## src/rtl/stump_pkg.sv

```systemverilog
// Shared definitions for the Stump control path: opcodes, ALU and shift
// codes, branch condition codes, state encoding and flag bit positions.
package stump_pkg;

  typedef enum logic [2:0] {
    OP_ADD  = 3'b000,
    OP_ADC  = 3'b001,
    OP_SUB  = 3'b010,
    OP_SBC  = 3'b011,
    OP_AND  = 3'b100,
    OP_OR   = 3'b101,
    OP_LDST = 3'b110,
    OP_BCC  = 3'b111
  } opcode_e;

  localparam logic [2:0] ALU_ADD = 3'b000;
  localparam logic [2:0] ALU_ADC = 3'b001;
  localparam logic [2:0] ALU_SUB = 3'b010;
  localparam logic [2:0] ALU_SBC = 3'b011;
  localparam logic [2:0] ALU_AND = 3'b100;
  localparam logic [2:0] ALU_OR  = 3'b101;

  localparam logic [1:0] SHIFT_NONE = 2'b00;

  typedef enum logic [3:0] {
    COND_AL = 4'd0,  COND_NV = 4'd1,
    COND_HI = 4'd2,  COND_LS = 4'd3,
    COND_CC = 4'd4,  COND_CS = 4'd5,
    COND_NE = 4'd6,  COND_EQ = 4'd7,
    COND_VC = 4'd8,  COND_VS = 4'd9,
    COND_PL = 4'd10, COND_MI = 4'd11,
    COND_GE = 4'd12, COND_LT = 4'd13,
    COND_GT = 4'd14, COND_LE = 4'd15
  } cond_e;

  typedef enum logic [1:0] {
    ST_FETCH   = 2'd0,
    ST_EXECUTE = 2'd1,
    ST_MEMORY  = 2'd2
  } state_e;

  localparam int FLAG_N = 3;
  localparam int FLAG_Z = 2;
  localparam int FLAG_V = 1;
  localparam int FLAG_C = 0;

  // R7 is the program counter.
  localparam logic [2:0] REG_PC = 3'd7;

endpackage

```

## src/rtl/stump_control_if.sv

```systemverilog
// Control <-> datapath bundle. The control block drives the decode outputs
// and takes the instruction register and flags back from the datapath.
interface stump_control_if;
  logic [15:0] ir;
  logic [3:0]  cc;
  logic        fetch;
  logic        execute;
  logic        memory;
  logic        ext_op;
  logic        opB_mux_sel;
  logic [1:0]  shift_op;
  logic [2:0]  alu_func;
  logic        cc_en;
  logic        reg_write;
  logic [2:0]  dest;
  logic [2:0]  srcA;
  logic [2:0]  srcB;
  logic        mem_wen;
  logic        mem_ren;
  logic [15:0] instr_count;
  logic [15:0] cycle_count;

  modport master (
    input  ir, cc,
    output fetch, execute, memory, ext_op, opB_mux_sel, shift_op, alu_func,
           cc_en, reg_write, dest, srcA, srcB, mem_wen, mem_ren,
           instr_count, cycle_count
  );

  modport slave (
    output ir, cc,
    input  fetch, execute, memory, ext_op, opB_mux_sel, shift_op, alu_func,
           cc_en, reg_write, dest, srcA, srcB, mem_wen, mem_ren,
           instr_count, cycle_count
  );
endinterface

```

## src/rtl/stump_cond_eval.sv

```systemverilog
// Branch condition evaluator: 4-bit condition code plus NZVC flags -> taken.
module stump_cond_eval
  import stump_pkg::*;
(
  input  logic [3:0] cond,
  input  logic [3:0] cc,
  output logic       taken
);

  logic n, z, v, c;

  assign n = cc[FLAG_N];
  assign z = cc[FLAG_Z];
  assign v = cc[FLAG_V];
  assign c = cc[FLAG_C];

  // Evaluate the selected condition against the current flags.
  always_comb begin
    taken = 1'b0;
    case (cond)
      COND_AL: taken = 1'b1;
      COND_NV: taken = 1'b0;
      COND_HI: taken = ~c & ~z;
      COND_LS: taken = c | z;
      COND_CC: taken = ~c;
      COND_CS: taken = c;
      COND_NE: taken = ~z;
      COND_EQ: taken = z;
      COND_VC: taken = ~v;
      COND_VS: taken = v;
      COND_PL: taken = ~n;
      COND_MI: taken = n;
      COND_GE: taken = (n == v);
      COND_LT: taken = (n != v);
      COND_GT: taken = ~z & (n == v);
      COND_LE: taken = z | (n != v);
      default: taken = 1'b0;
    endcase
  end

endmodule

```

## src/rtl/stump_control.sv

```systemverilog
// Stump control block: fetch/execute/memory sequencer plus combinational
// decode of the instruction register into datapath controls.
// Optional macro STUMP_CONTROL_PERF_EN adds cycle and retired-instruction
// counters; without it both count outputs are tied to zero.
module stump_control
  import stump_pkg::*;
(
  input  logic            clk,
  input  logic            rst,
  stump_control_if.master bus
);

  state_e state;
  state_e next_state;

  logic [2:0] opcode;
  logic       imm_type;
  logic       s_bit;
  logic       is_ldst;
  logic       is_bcc;
  logic       taken;

  assign opcode   = bus.ir[15:13];
  assign imm_type = bus.ir[12];
  assign s_bit    = bus.ir[11];
  assign is_ldst  = (opcode == OP_LDST);
  assign is_bcc   = (opcode == OP_BCC);

  stump_cond_eval u_cond_eval (
    .cond  (bus.ir[11:8]),
    .cc    (bus.cc),
    .taken (taken)
  );

  // State register; reset returns to FETCH and aborts any instruction.
  always_ff @(posedge clk) begin
    if (rst) state <= ST_FETCH;
    else     state <= next_state;
  end

  // Next-state: loads and stores take an extra MEMORY cycle.
  always_comb begin
    next_state = ST_FETCH;
    case (state)
      ST_FETCH:   next_state = ST_EXECUTE;
      ST_EXECUTE: next_state = is_ldst ? ST_MEMORY : ST_FETCH;
      ST_MEMORY:  next_state = ST_FETCH;
      default:    next_state = ST_FETCH;
    endcase
  end

  // Decode outputs; everything not driven for a state stays 0.
  always_comb begin
    bus.fetch       = 1'b0;
    bus.execute     = 1'b0;
    bus.memory      = 1'b0;
    bus.ext_op      = 1'b0;
    bus.opB_mux_sel = 1'b0;
    bus.shift_op    = SHIFT_NONE;
    bus.alu_func    = ALU_ADD;
    bus.cc_en       = 1'b0;
    bus.reg_write   = 1'b0;
    bus.dest        = 3'd0;
    bus.srcA        = 3'd0;
    bus.srcB        = 3'd0;
    bus.mem_wen     = 1'b0;
    bus.mem_ren     = 1'b0;
    case (state)
      ST_FETCH: begin
        // PC increment; ir is not yet valid so nothing here looks at it.
        bus.fetch     = 1'b1;
        bus.srcA      = REG_PC;
        bus.dest      = REG_PC;
        bus.reg_write = 1'b1;
        bus.mem_ren   = 1'b1;
      end
      ST_EXECUTE: begin
        bus.execute = 1'b1;
        if (is_bcc) begin
          bus.srcA        = REG_PC;
          bus.dest        = REG_PC;
          bus.opB_mux_sel = 1'b1;
          bus.ext_op      = 1'b1;
          bus.reg_write   = taken;
        end else begin
          // LD/ST reuse the ALU path with ADD to form the effective address.
          bus.alu_func  = is_ldst ? ALU_ADD : opcode;
          bus.dest      = bus.ir[10:8];
          bus.srcA      = bus.ir[7:5];
          bus.reg_write = ~is_ldst;
          bus.cc_en     = ~is_ldst & s_bit;
          if (imm_type) begin
            bus.opB_mux_sel = 1'b1;
          end else begin
            bus.srcB     = bus.ir[4:2];
            bus.shift_op = bus.ir[1:0];
          end
        end
      end
      ST_MEMORY: begin
        bus.memory = 1'b1;
        if (s_bit) begin
          bus.srcA    = bus.ir[10:8];
          bus.mem_wen = 1'b1;
        end else begin
          bus.dest      = bus.ir[10:8];
          bus.reg_write = 1'b1;
          bus.mem_ren   = 1'b1;
        end
      end
      default: ;
    endcase
  end

`ifdef STUMP_CONTROL_PERF_EN
  logic [15:0] cycle_cnt_q;
  logic [15:0] instr_cnt_q;

  // Performance counters; an instruction retires on any return to FETCH.
  always_ff @(posedge clk) begin
    if (rst) begin
      cycle_cnt_q <= 16'd0;
      instr_cnt_q <= 16'd0;
    end else begin
      cycle_cnt_q <= cycle_cnt_q + 16'd1;
      if ((state != ST_FETCH) && (next_state == ST_FETCH))
        instr_cnt_q <= instr_cnt_q + 16'd1;
    end
  end

  assign bus.cycle_count = cycle_cnt_q;
  assign bus.instr_count = instr_cnt_q;
`else
  assign bus.cycle_count = 16'd0;
  assign bus.instr_count = 16'd0;
`endif

endmodule

```

## src/flat_wrapper.sv

```systemverilog
// flat-port wrapper written by rule: the top's interface ports become plain ports
module stump_control_flat import stump_pkg::*;
  (clk, rst, bus_ir, bus_cc, bus_fetch, bus_execute, bus_memory, bus_ext_op, bus_opB_mux_sel, bus_shift_op, bus_alu_func, bus_cc_en, bus_reg_write, bus_dest, bus_srcA, bus_srcB, bus_mem_wen, bus_mem_ren, bus_instr_count, bus_cycle_count);
  stump_control_if bus_i ();
  input  logic clk;
  input  logic rst;
  input wire logic [$bits(bus_i.ir)-1:0] bus_ir;
  input wire logic [$bits(bus_i.cc)-1:0] bus_cc;
  output wire logic [$bits(bus_i.fetch)-1:0] bus_fetch;
  output wire logic [$bits(bus_i.execute)-1:0] bus_execute;
  output wire logic [$bits(bus_i.memory)-1:0] bus_memory;
  output wire logic [$bits(bus_i.ext_op)-1:0] bus_ext_op;
  output wire logic [$bits(bus_i.opB_mux_sel)-1:0] bus_opB_mux_sel;
  output wire logic [$bits(bus_i.shift_op)-1:0] bus_shift_op;
  output wire logic [$bits(bus_i.alu_func)-1:0] bus_alu_func;
  output wire logic [$bits(bus_i.cc_en)-1:0] bus_cc_en;
  output wire logic [$bits(bus_i.reg_write)-1:0] bus_reg_write;
  output wire logic [$bits(bus_i.dest)-1:0] bus_dest;
  output wire logic [$bits(bus_i.srcA)-1:0] bus_srcA;
  output wire logic [$bits(bus_i.srcB)-1:0] bus_srcB;
  output wire logic [$bits(bus_i.mem_wen)-1:0] bus_mem_wen;
  output wire logic [$bits(bus_i.mem_ren)-1:0] bus_mem_ren;
  output wire logic [$bits(bus_i.instr_count)-1:0] bus_instr_count;
  output wire logic [$bits(bus_i.cycle_count)-1:0] bus_cycle_count;
  assign bus_i.ir = bus_ir;
  assign bus_i.cc = bus_cc;
  assign bus_fetch = bus_i.fetch;
  assign bus_execute = bus_i.execute;
  assign bus_memory = bus_i.memory;
  assign bus_ext_op = bus_i.ext_op;
  assign bus_opB_mux_sel = bus_i.opB_mux_sel;
  assign bus_shift_op = bus_i.shift_op;
  assign bus_alu_func = bus_i.alu_func;
  assign bus_cc_en = bus_i.cc_en;
  assign bus_reg_write = bus_i.reg_write;
  assign bus_dest = bus_i.dest;
  assign bus_srcA = bus_i.srcA;
  assign bus_srcB = bus_i.srcB;
  assign bus_mem_wen = bus_i.mem_wen;
  assign bus_mem_ren = bus_i.mem_ren;
  assign bus_instr_count = bus_i.instr_count;
  assign bus_cycle_count = bus_i.cycle_count;
  stump_control u_core (.clk(clk), .rst(rst), .bus(bus_i));
endmodule
```

## config.mk

```make
export PLATFORM = ihp-sg13g2
export DESIGN_NAME = stump_control_flat
export DESIGN_NICKNAME = d
export VERILOG_FILES = /design/src/rtl/stump_pkg.sv /design/src/rtl/stump_control_if.sv /design/src/rtl/stump_cond_eval.sv /design/src/rtl/stump_control.sv /design/src/flat_wrapper.sv
export SDC_FILE = /design/constraint.sdc
export NUM_CORES = 1
export LEC_CHECK = 0
export ABC_AREA = 1
export BUFFER_PORTS_ARGS = -buffer_cell sg13g2_buf_1
export CORE_AREA = 24 24 87 90
export DETAILED_ROUTE_END_ITERATION = 10
export DIE_AREA = 0 0 111 114
export PLACE_DENSITY_LB_ADDON = 0.15
export SYNTH_ARGS = -nofsm -noshare
export SYNTH_HDL_FRONTEND = slang
export SYNTH_HIERARCHICAL = 1
export SYNTH_SLANG_ARGS = --single-unit
```

## constraint.sdc

```tcl
create_clock -name clk -period 1 [get_ports clk]
set_clock_uncertainty 0.05 [all_clocks]
set_input_delay 0.05 -clock clk [delete_from_list [all_inputs] [get_ports clk]]
set_output_delay 0.05 -clock clk [all_outputs]
set_load 0.02 [all_outputs]
```

==> results.md, run 1 <==
* Peak supply drop at 2862 uV
* Hold crit path type: input pin to register
* Max-slew violation count at 0
* RR Startpoint: u_core/state[0]
* Initial core utilization at 0.2877
* DRC Markers at 0
* Antenna violations before repair at 0
* CP startpoint: u_core/state[0]
* 1st-pass router iterations at 4
* Netlist Area Pre-Place at 1094 um^2
* Final Hold Viols at 0
* Top cell type by total area after synthesis: buf_1
* Vias at 763
* Seq cells post-synth at 2
* Part of the Yosys area used for sequential elements at 0.08955
* Layout cell share with drive strength beyond 1 at 0.1809
* H-tree levels at 1
* Main synth FF type: dfrbpq_1
* Final antenna-violating net count at 0
* Yosys top cell area share at 0.2123
* HP Start: rst
* Status: complete, no violations
* Crit path DAT at 0.87 ns
* Register with the highest flop count: u_core/state
* DP HPWL at 3.648 mm
* Top Registers: u_core/state (2)
* Largest net degree at the start of global routing at 9
* MaxCap Viol Count at 0
* Reg2Reg Setup Slack at 0.20 ns
* Worst Hold End: u_core/state[0]
* Setup Viol. Count Final at 0
* Wire length on Metal2 at 2.094 mm
* Wirelength per Cell at 21.98 um
* Max layer used: Metal4
* Detailed Route WL at 4.133 mm
* Syn_area_per_cell at 8.615 um^2
* Count leader, synth: buf_1
* RSZ-0062 raised after global routing: yes
* Metal3 wire length at 2.006 mm
* Reg2reg end: u_core/state[1]
* First-pass GRT wire length at 5.709 mm
* Inst Count DP at 175
* Root Driver: buf_2
* Worst setup EP type: output pin
* Crit path max fanout at 8
* Power Density at 290.8 nW/um^2
* Clock Sinks at 2
* Ant diodes at 0
* GRT Total Usage at 0.04281
* Worst hold path depth at 2
* Well Taps at 0
* Startpoint types: register
* Max reg flops at 2
* Core area at 3803 um^2
* Die area at 12650 um^2
* F_max at 1036 MHz
* Mapped Cells at 127
* Synth area leaders: buf_1 (21%), nand2_1 (19%), nor2b_1 (9.1%)
* Metal4 wire len at 31 um
* Gpl congestion at 0.5876
* CTS tree: done
* Num CTS Buffers at 3
* FF-to-FF path depth at 5
* Pre-CTS setup slack at 0.05160 ns
* Hold WS at 0.006678 ns
* Gr ovfl total at 0
* Commonest cells post-synth: buf_1 (32), nand2_1 (28), inv_1 (11), nor2b_1 (11), nand3_1 (8)
* CTS Hold Bufs at 0
* LEAKAGE at 135.9 nW
* Slew @ Worst Pin at 0.1755 ns
* Io pins at 77
* Crit Path Category: register to output pin
* Tmin final at 0.9655 ns
* Longest Clk Path Bufs at 2
* Port buffer count at 44
* Die Wd at 111 um
* Non-Filler Instances at 188
* Final layout net count at 212
* Ys Warns at 5
* Die Y at 114 um
* Slew HR at 0.9300
* Post-route setup slack at 0.03450 ns
* Vias in the first global route at 785
* Area Growth Syn to Fin at 49.59%
* Routed vias/inst at 4.059
* DRT iter0 DRCs at 58
* Final worst-path cycle share at 0.9655
* Num rows at 16
* Max-fanout violation count at 0
* Clock transition at the registers of the reported paths at 0.02 ns
* Critical Path RT at 0.90 ns
* Distinct cells, synth at 18
* Skew-Pair Late Insertion Delay at 0.13 ns
[critical path, stage by stage (launching register included)]
cell and delay [ns]:
dfrbpq_2 0.19, inv_4 0.03, nor2_2 0.14, inv_4 0.08
buf_1 0.09, nor3_2 0.09, buf_2 0.13
[how the worst max path moves through the flow]
stage | endpoint | slack [ns] | cells past startpoint
after CTS | bus_srcA[1] | -0.01 | 7
final | bus_shift_op[1] | 0.03 | 6
after floorplan | bus_dest[0] | 0.06 | 6
after global routing | bus_dest[0] | -0.03 | 7
after global placement | bus_reg_write | 0.07 | 11
after detailed placement | bus_reg_write | 0.05 | 10
[cells by family (layout without fill, tap and decap cells)]
group	count (synthesis)	count (layout)	synth area share
AOI/OAI and AO/OA	3	3	0.02488
buffers and inverters	47	76	0.3068
DFF	2	2	0.08955
other	2	34	0.01327
and+or+nand+nor	73	73	0.5655
[cell usage in the layout (no fill, tap or decap)]
cell and instances:
and2_1 1, and3_1 1, nand2_2 1, dfrbpq_2 2
nand2_1 27, tielo 32, nor2_2 6, nor2_1 7
nand2b_1 3, nor3_1 4, nor4_1 1, nor2b_1 11
nor3_2 2, buf_1 42, buf_2 16, nand3b_1 1
inv_1 11, nand3_1 8, inv_4 4, tiehi 2
buf_8 3, a21oi_1 3
[per-stage QoR]
stage            util   power, W  area [um^2]  TNS (ns)
5_1_grt        0.4303  0.0005166         1637   -0.2334
3_3_place_gp   0.3798  0.0003500         1444         0
2_1_floorplan       -  0.0002963         1326         0
4_1_cts        0.3912  0.0004407         1488  -0.01086
3_5_place_dp   0.3798  0.0003500         1444         0
6_report       0.4303  0.0004760         1637         0
[routing by layer]
layer | up-vias | global-route usage
Metal3 | 6 | 0.07303
Metal2 | 311 | 0.1010
Metal5 | - | 0
Metal4 | 0 | 0.0007713
Metal1 | 446 | -
[cell type report]
class | count | area (um^2)
fill | 278 | 2166
tie | 34 | 246.8
inverter | 15 | 103.4
multi-input combinational | 76 | 664.1
timing repair buffer | 58 | 493.5
sequential | 2 | 101.6
clock buffer | 3 | 27.22
[timing repair]
| action | in CTS | in global routing |
|---|---|---|
| pin swaps | 0 | 4 |
| resized for setup | 1 | 21 |
| hold endpoints to repair | 0 | 0 |
| setup endpoints to repair | 7 | 10 |
| setup buffers | 2 | 8 |
[power by group]
part	internal, W	switching [W]
Sequential	0.000113	0.00000197
Combinational	0.0000958	0.000182
Clock	0.0000580	0.0000249
No activity file was read; power rests on OpenSTA's default activity.
==> run 2, diff against run 1 <==
ABC_AREA = unset   (was 1)
==> run 2 against run 1 <==
Compared with the run above: maximum frequency down 3.3%; global-route usage up 0.13 points; clock power up 6.7%; critical path depth up 4; sequential share of layout area about the same; flip-flop and latch count unchanged; register-to-register slack better by 0.03 ns; clock-buffer cell count unchanged; die area unchanged; first-iteration DRC count up 16%; final area up 0.78%; largest cell class unchanged.
==> results.md, run 2 <==
* Status: complete, no violations
* Main synth FF type: dfrbpq_1
* LEAKAGE at 141.2 nW
* Vias in the first global route at 757
* Setup Viol. Count Final at 0
* MaxCap Viol Count at 0
* Worst hold path depth at 2
* Reg2Reg Setup Slack at 0.23 ns
* Mapped Cells at 107
* Final antenna-violating net count at 0
* Commonest non-fill, non-tap cells in the layout: buf_1 (48), tielo (32), buf_2 (11)
* Worst setup EP type: output pin
* Worst Hold End: u_core/state[0]
* Detailed Route WL at 4.267 mm
* Core area at 3803 um^2
* Vias at 779
* Crit Path Category: input pin to output pin
* Longest Clk Path Bufs at 2
* CTS Hold Bufs at 0
* H-tree levels at 1
* FF-to-FF path depth at 3
* Register with the highest flop count: u_core/state
* Port buffer count at 44
* Slew @ Worst Pin at 0.1460 ns
* Root Driver: buf_2
* Pre-CTS setup slack at -0.02851 ns
* Initial core utilization at 0.2648
* Multiplexer share of the synthesized area at 0
* Simple-gate share of the synthesized area at 0.3766
* Ant diodes at 0
* First-pass GRT wire length at 5.860 mm
* Distinct cells, synth at 26
* Final Hold Viols at 0
* Commonest cells post-synth: buf_1 (32), and2_1 (10), inv_1 (9), nand3_1 (9), a21o_1 (7)
* Slew HR at 0.9418
* Seq cells post-synth at 2
* Compound-cell area share of the yosys netlist at 0.2071
* Peak supply drop at 2221 uV
* Main combinational cell family by area after synthesis: simple AND/OR/NAND/NOR gates
* Post-route setup slack at 0.002017 ns
* Well Taps at 0
* Io pins at 77
* Gpl congestion at 0.5658
* Clock transition at the registers of the reported paths at 0.02 ns
* 1st-pass router iterations at 4
* Die Wd at 111 um
* Synth area leaders: buf_1 (23%), dfrbpq_1 (9.7%), and2_1 (9.0%)
* Critical Path RT at 0.90 ns
* Num rows at 16
* F_max at 1002 MHz
* Hold crit path type: input pin to register
* Tmin final at 0.9980 ns
* Power Density at 293.6 nW/um^2
* Max-slew violation count at 0
* Skew-Pair Late Insertion Delay at 0.13 ns
* DRC Markers at 0
* Area Growth Syn to Fin at 63.78%
* DP HPWL at 3.765 mm
* Crit path DAT at 0.90 ns
* Layout Utilization at 0.4337
* Num CTS Buffers at 3
* Total negative slack at 0 ns
* Netlist Area Pre-Place at 1007 um^2
* Top cell type by total area after synthesis: buf_1
* Routed vias/inst at 4.529
* Max reg flops at 2
* Layout cell share with drive strength beyond 1 at 0.1453
* RSZ-0062 raised after global routing: yes
* RR Startpoint: u_core/state[1]
* Wirelength per Cell at 24.81 um
* Clock Sinks at 2
* Final Power at 0.0004842 W
* Final worst-path cycle share at 0.9980
* Xor/xnor share of the synthesized area at 0.01442
* HP Start: rst
* Die area at 12650 um^2
* Max-fanout violation count at 0
* Count leader, synth: buf_1
* Gr ovfl total at 0
* Antenna violations before repair at 0
* Reg2reg end: u_core/state[1]
* DRT iter0 DRCs at 67
* Commonest non-fill, non-tap cell in the layout: buf_1
* Ys Warns at 5
* GRT Total Usage at 0.04412
* Syn_area_per_cell at 9.411 um^2
* Final layout net count at 196
* Startpoint types: input pin
* CTS tree: done
* Die Y at 114 um
* Yosys top cell area share at 0.2307
* Largest net degree at the start of global routing at 9
* Top Registers: u_core/state (2)
* Hold WS at 0.006072 ns
* Part of the Yosys area used for sequential elements at 0.09731
* Crit path max fanout at 3
## run 2: cell type report
cell class | count | area [um^2]
timing repair buffer | 62 | 606.0
inverter | 10 | 59.88
multi-input combinational | 61 | 607.8
tie | 34 | 246.8
fill | 256 | 2154
sequential | 2 | 101.6
clock buffer | 3 | 27.22
## run 2: how the worst max path moves through the flow
stage	startpoint	slack, ns	endpoint	cells past startpoint
after global routing	bus_ir[11]	-0.06	bus_reg_write	9
after detailed placement	bus_ir[11]	-0.03	bus_reg_write	9
after CTS	bus_ir[11]	0.003	bus_reg_write	9
after global placement	bus_ir[11]	-0.01	bus_reg_write	9
after floorplan	u_core/state[1]	0.17	bus_shift_op[0]	4
final	bus_ir[11]	0.002	bus_reg_write	10
## run 2: repair_timing
item	CTS	global route
setup buffers	0	6
resized for setup	9	15
pin swaps	4	6
endpoints found under the setup margin	6	15
## run 2: kinds of logic (layout without fill, tap and decap cells)
logic type,after synthesis,in the layout
xor+xnor,1,1
compound gates,19,19
other cells,2,34
flops,2,2
simple gates,41,41
buf+inv,42,75
## run 2: layer usage
| layer | up-vias | track usage | wire length, um |
|---|---|---|---|
| Metal5 | - | 0 | 0 |
| Metal4 | 0 | 0 | 32 |
| Metal3 | 14 | 0.06621 | 1828 |
| Metal2 | 348 | 0.1172 | 2406 |
| Metal1 | 417 | - | - |
## run 2: worst max-delay path: stages
cell and delay, ns:
buf_16 0.06, buf_16 0.07, buf_1 0.07, nor2_1 0.08, o21ai_1 0.07, a22oi_1 0.08
a21o_1 0.12, a21o_1 0.11, a21o_1 0.12, buf_8 0.08
## run 2: metrics by stage
step           area, um^2  instances
2_1_floorplan        1239        139
3_3_place_gp         1417        163
3_5_place_dp         1417        163
4_1_cts              1473        166
5_1_grt              1649        172
6_report             1649        172
## run 2: power by group
group | internal (W) | switching, W | total [W]
logic | 0.000110 | 0.000170 | 0.000280
registers | 0.000113 | 0.00000208 | 0.000115
clock network | 0.0000581 | 0.0000304 | 0.0000887
==> run 3, diff against run 2 <==
==> constraint.sdc (replaced) <==
create_clock -name clk -period 1 [get_ports clk]
set_clock_uncertainty 0.05 [all_clocks]
set_input_delay 0.2 -clock clk [delete_from_list [all_inputs] [get_ports clk]]
set_output_delay 0.2 -clock clk [all_outputs]
set_load 0.05 [all_outputs]
==> run 3 against run 2 <==
Compared with the run above: the run now ends with setup timing unresolved; final area grew 34%; clock-buffer cell count unchanged; wire length rose by 8.5%; die area unchanged; global-route usage is 0.52 points higher; critical path depth fell by 2; sequential share of layout area shrank 1.6 points; register-to-register slack got worse by 0.07 ns; first-iteration DRC count shrank 43%; total power grew 51%; utilization rose by 15 points; critical path type unchanged.
==> results.md, run 3 (synthesis results as in run 2) <==
* Status: complete, but fails checks
* Failing checks: setup timing
* Die Y at 114 um
* Critical Path RT at 0.75 ns
* Dpl cell area at 1856 um^2
* Gpl congestion at 0.5587
* Gr ovfl total at 0
* CP top delay family: compound AO/OA/AOI/OAI gates
* CTS tree: done
* Root Driver: buf_2
* Layout cell share with drive strength beyond 1 at 0.3478
* DP HPWL at 3.903 mm
* F_max at 785.7 MHz
* Routed vias/inst at 4.326
* Worst path slowest cell: a21o_1
* Hold crit path type: input pin to register
* Commonest non-fill, non-tap cell in the layout: buf_1
* Sw Ratio at 0.4798
* Io pins at 77
* Fin area at 2212 um^2
* Power Density at 331.0 nW/um^2
* Crit-path cells: buf_8 -> nand2b_1 -> a22oi_1 -> a221oi_1 -> a21o_1 -> a21o_1 -> a21o_2 -> buf_8
* Crit path max fanout at 5
* Register with the highest flop count: u_core/state
* DRC Markers at 0
* Well Taps at 0
* GRT Total Usage at 0.04930
* Peak supply drop at 2661 uV
* Num CTS Buffers at 3
* Skew-Pair Late Insertion Delay at 0.13 ns
* Final Power at 0.0007321 W
* Largest net degree at the start of global routing at 9
* Int Pwr at 0.0003807 W
* Initial core utilization at 0.2648
* Comb power frac at 0.722
* Setup Viol. Count Final at 19
* CTS Hold Bufs at 0
* Power share of the clock group at 0.120
* First-pass GRT wire length at 6.516 mm
* Crit Path Category: input pin to output pin
* Commonest non-fill, non-tap cells in the layout: buf_1 (37), tielo (32), buf_8 (25)
* LEAKAGE at 124.4 nW
* Num rows at 16
* Vias in the first global route at 885
* Crit path DAT at 1.02 ns
* Max-fanout violation count at 0
* Antenna violations before repair at 0
* DRT iter0 DRCs at 38
* Clock transition at the registers of the reported paths at 0.02 ns
* 1st-pass router iterations at 4
* Wirelength per Cell at 25.15 um
* Final Hold Viols at 0
* Die Wd at 111 um
* Final worst-path cycle share at 1.273
* Power share of the sequential group at 0.158
* Port buffer count at 44
* MaxCap Viol Count at 0
* Max-slew violation count at 0
* Final layout net count at 208
* H-tree levels at 1
* Ant diodes at 0
* Top Registers: u_core/state (2)
* Max reg flops at 2
* Slew @ Worst Pin at 0.1841 ns
* Detailed Route WL at 4.628 mm
* Tmin final at 1.273 ns
* Clock Sinks at 2
* Pre-CTS setup slack at -0.3731 ns
* Switching power of the nets at 0.0003512 W
* Final antenna-violating net count at 0
* Max incr delay on CP at 0.14 ns
* Die area at 12650 um^2
* RSZ-0062 raised after global routing: yes
* Area Growth Syn to Fin at 119.6%
* Layout Utilization at 0.5816
* Core area at 3803 um^2
* Startpoint types: input pin
* Post-route setup slack at -0.2728 ns
* Slew HR at 0.9266
* Vias at 796
* Worst setup EP type: output pin
* Filler cells at 217
* Longest Clk Path Bufs at 2
* CP Buf/Inv Count at 2
[run 3: power groups by stage]
stage / Clock, W / Sequential [W] / Combinational, W
2_1_floorplan: 0 / 0.000117 / 0.000300
5_1_grt: 0.000105 / 0.000116 / 0.000558
3_3_place_gp: 0 / 0.000118 / 0.000451
6_report: 0.0000878 / 0.000116 / 0.000529
3_5_place_dp: 0 / 0.000118 / 0.000454
4_1_cts: 0.0000915 / 0.000116 / 0.000496
[run 3: path summary, 6_finish.rpt]
kind                   start               to  slack, ns  depth (start not counted)
min                      rst  u_core/state[0]       0.16                          2
min reg2reg  u_core/state[1]  u_core/state[0]       0.32                          2
max                bus_cc[3]    bus_reg_write      -0.27                          8
max reg2reg  u_core/state[1]  u_core/state[1]       0.16                          4
[run 3: stage by stage]
stage / TNS (ns) / cells / hold slack (ns)
CTS: -2.154 / 182 / 0.1541
global route: -3.846 / 184 / 0.1529
floorplan: -0.5544 / 139 / 0.2047
global placement: -1.115 / 170 / 0.2524
detailed placement: -1.299 / 170 / 0.2590
finish: -2.362 / 184 / 0.1619
[run 3: what timing repair did]
item | 4_1_cts | 5_1_grt
gates resized for setup | 23 | 10
setup buffers | 9 | 4
endpoints found under the setup margin | 21 | 23
pin swaps | 16 | 10
[run 3: routing by layer]
metal   global-route usage  vias up  routed length, um
Metal5                   0        -                  0
Metal4                   0        0                 34
Metal3             0.07872        6               2048
Metal2              0.1246      347               2546
Metal1                   -      443                  -
[run 3: layout make-up]
cell class                 count  area (um^2)  area share
multi-input combinational     61        653.2      0.2953
clock buffer                   3        27.22     0.01231
inverter                      10        65.32     0.02953
timing repair buffer          74         1118      0.5053
tie                           34        246.8      0.1116
sequential                     2        101.6     0.04594
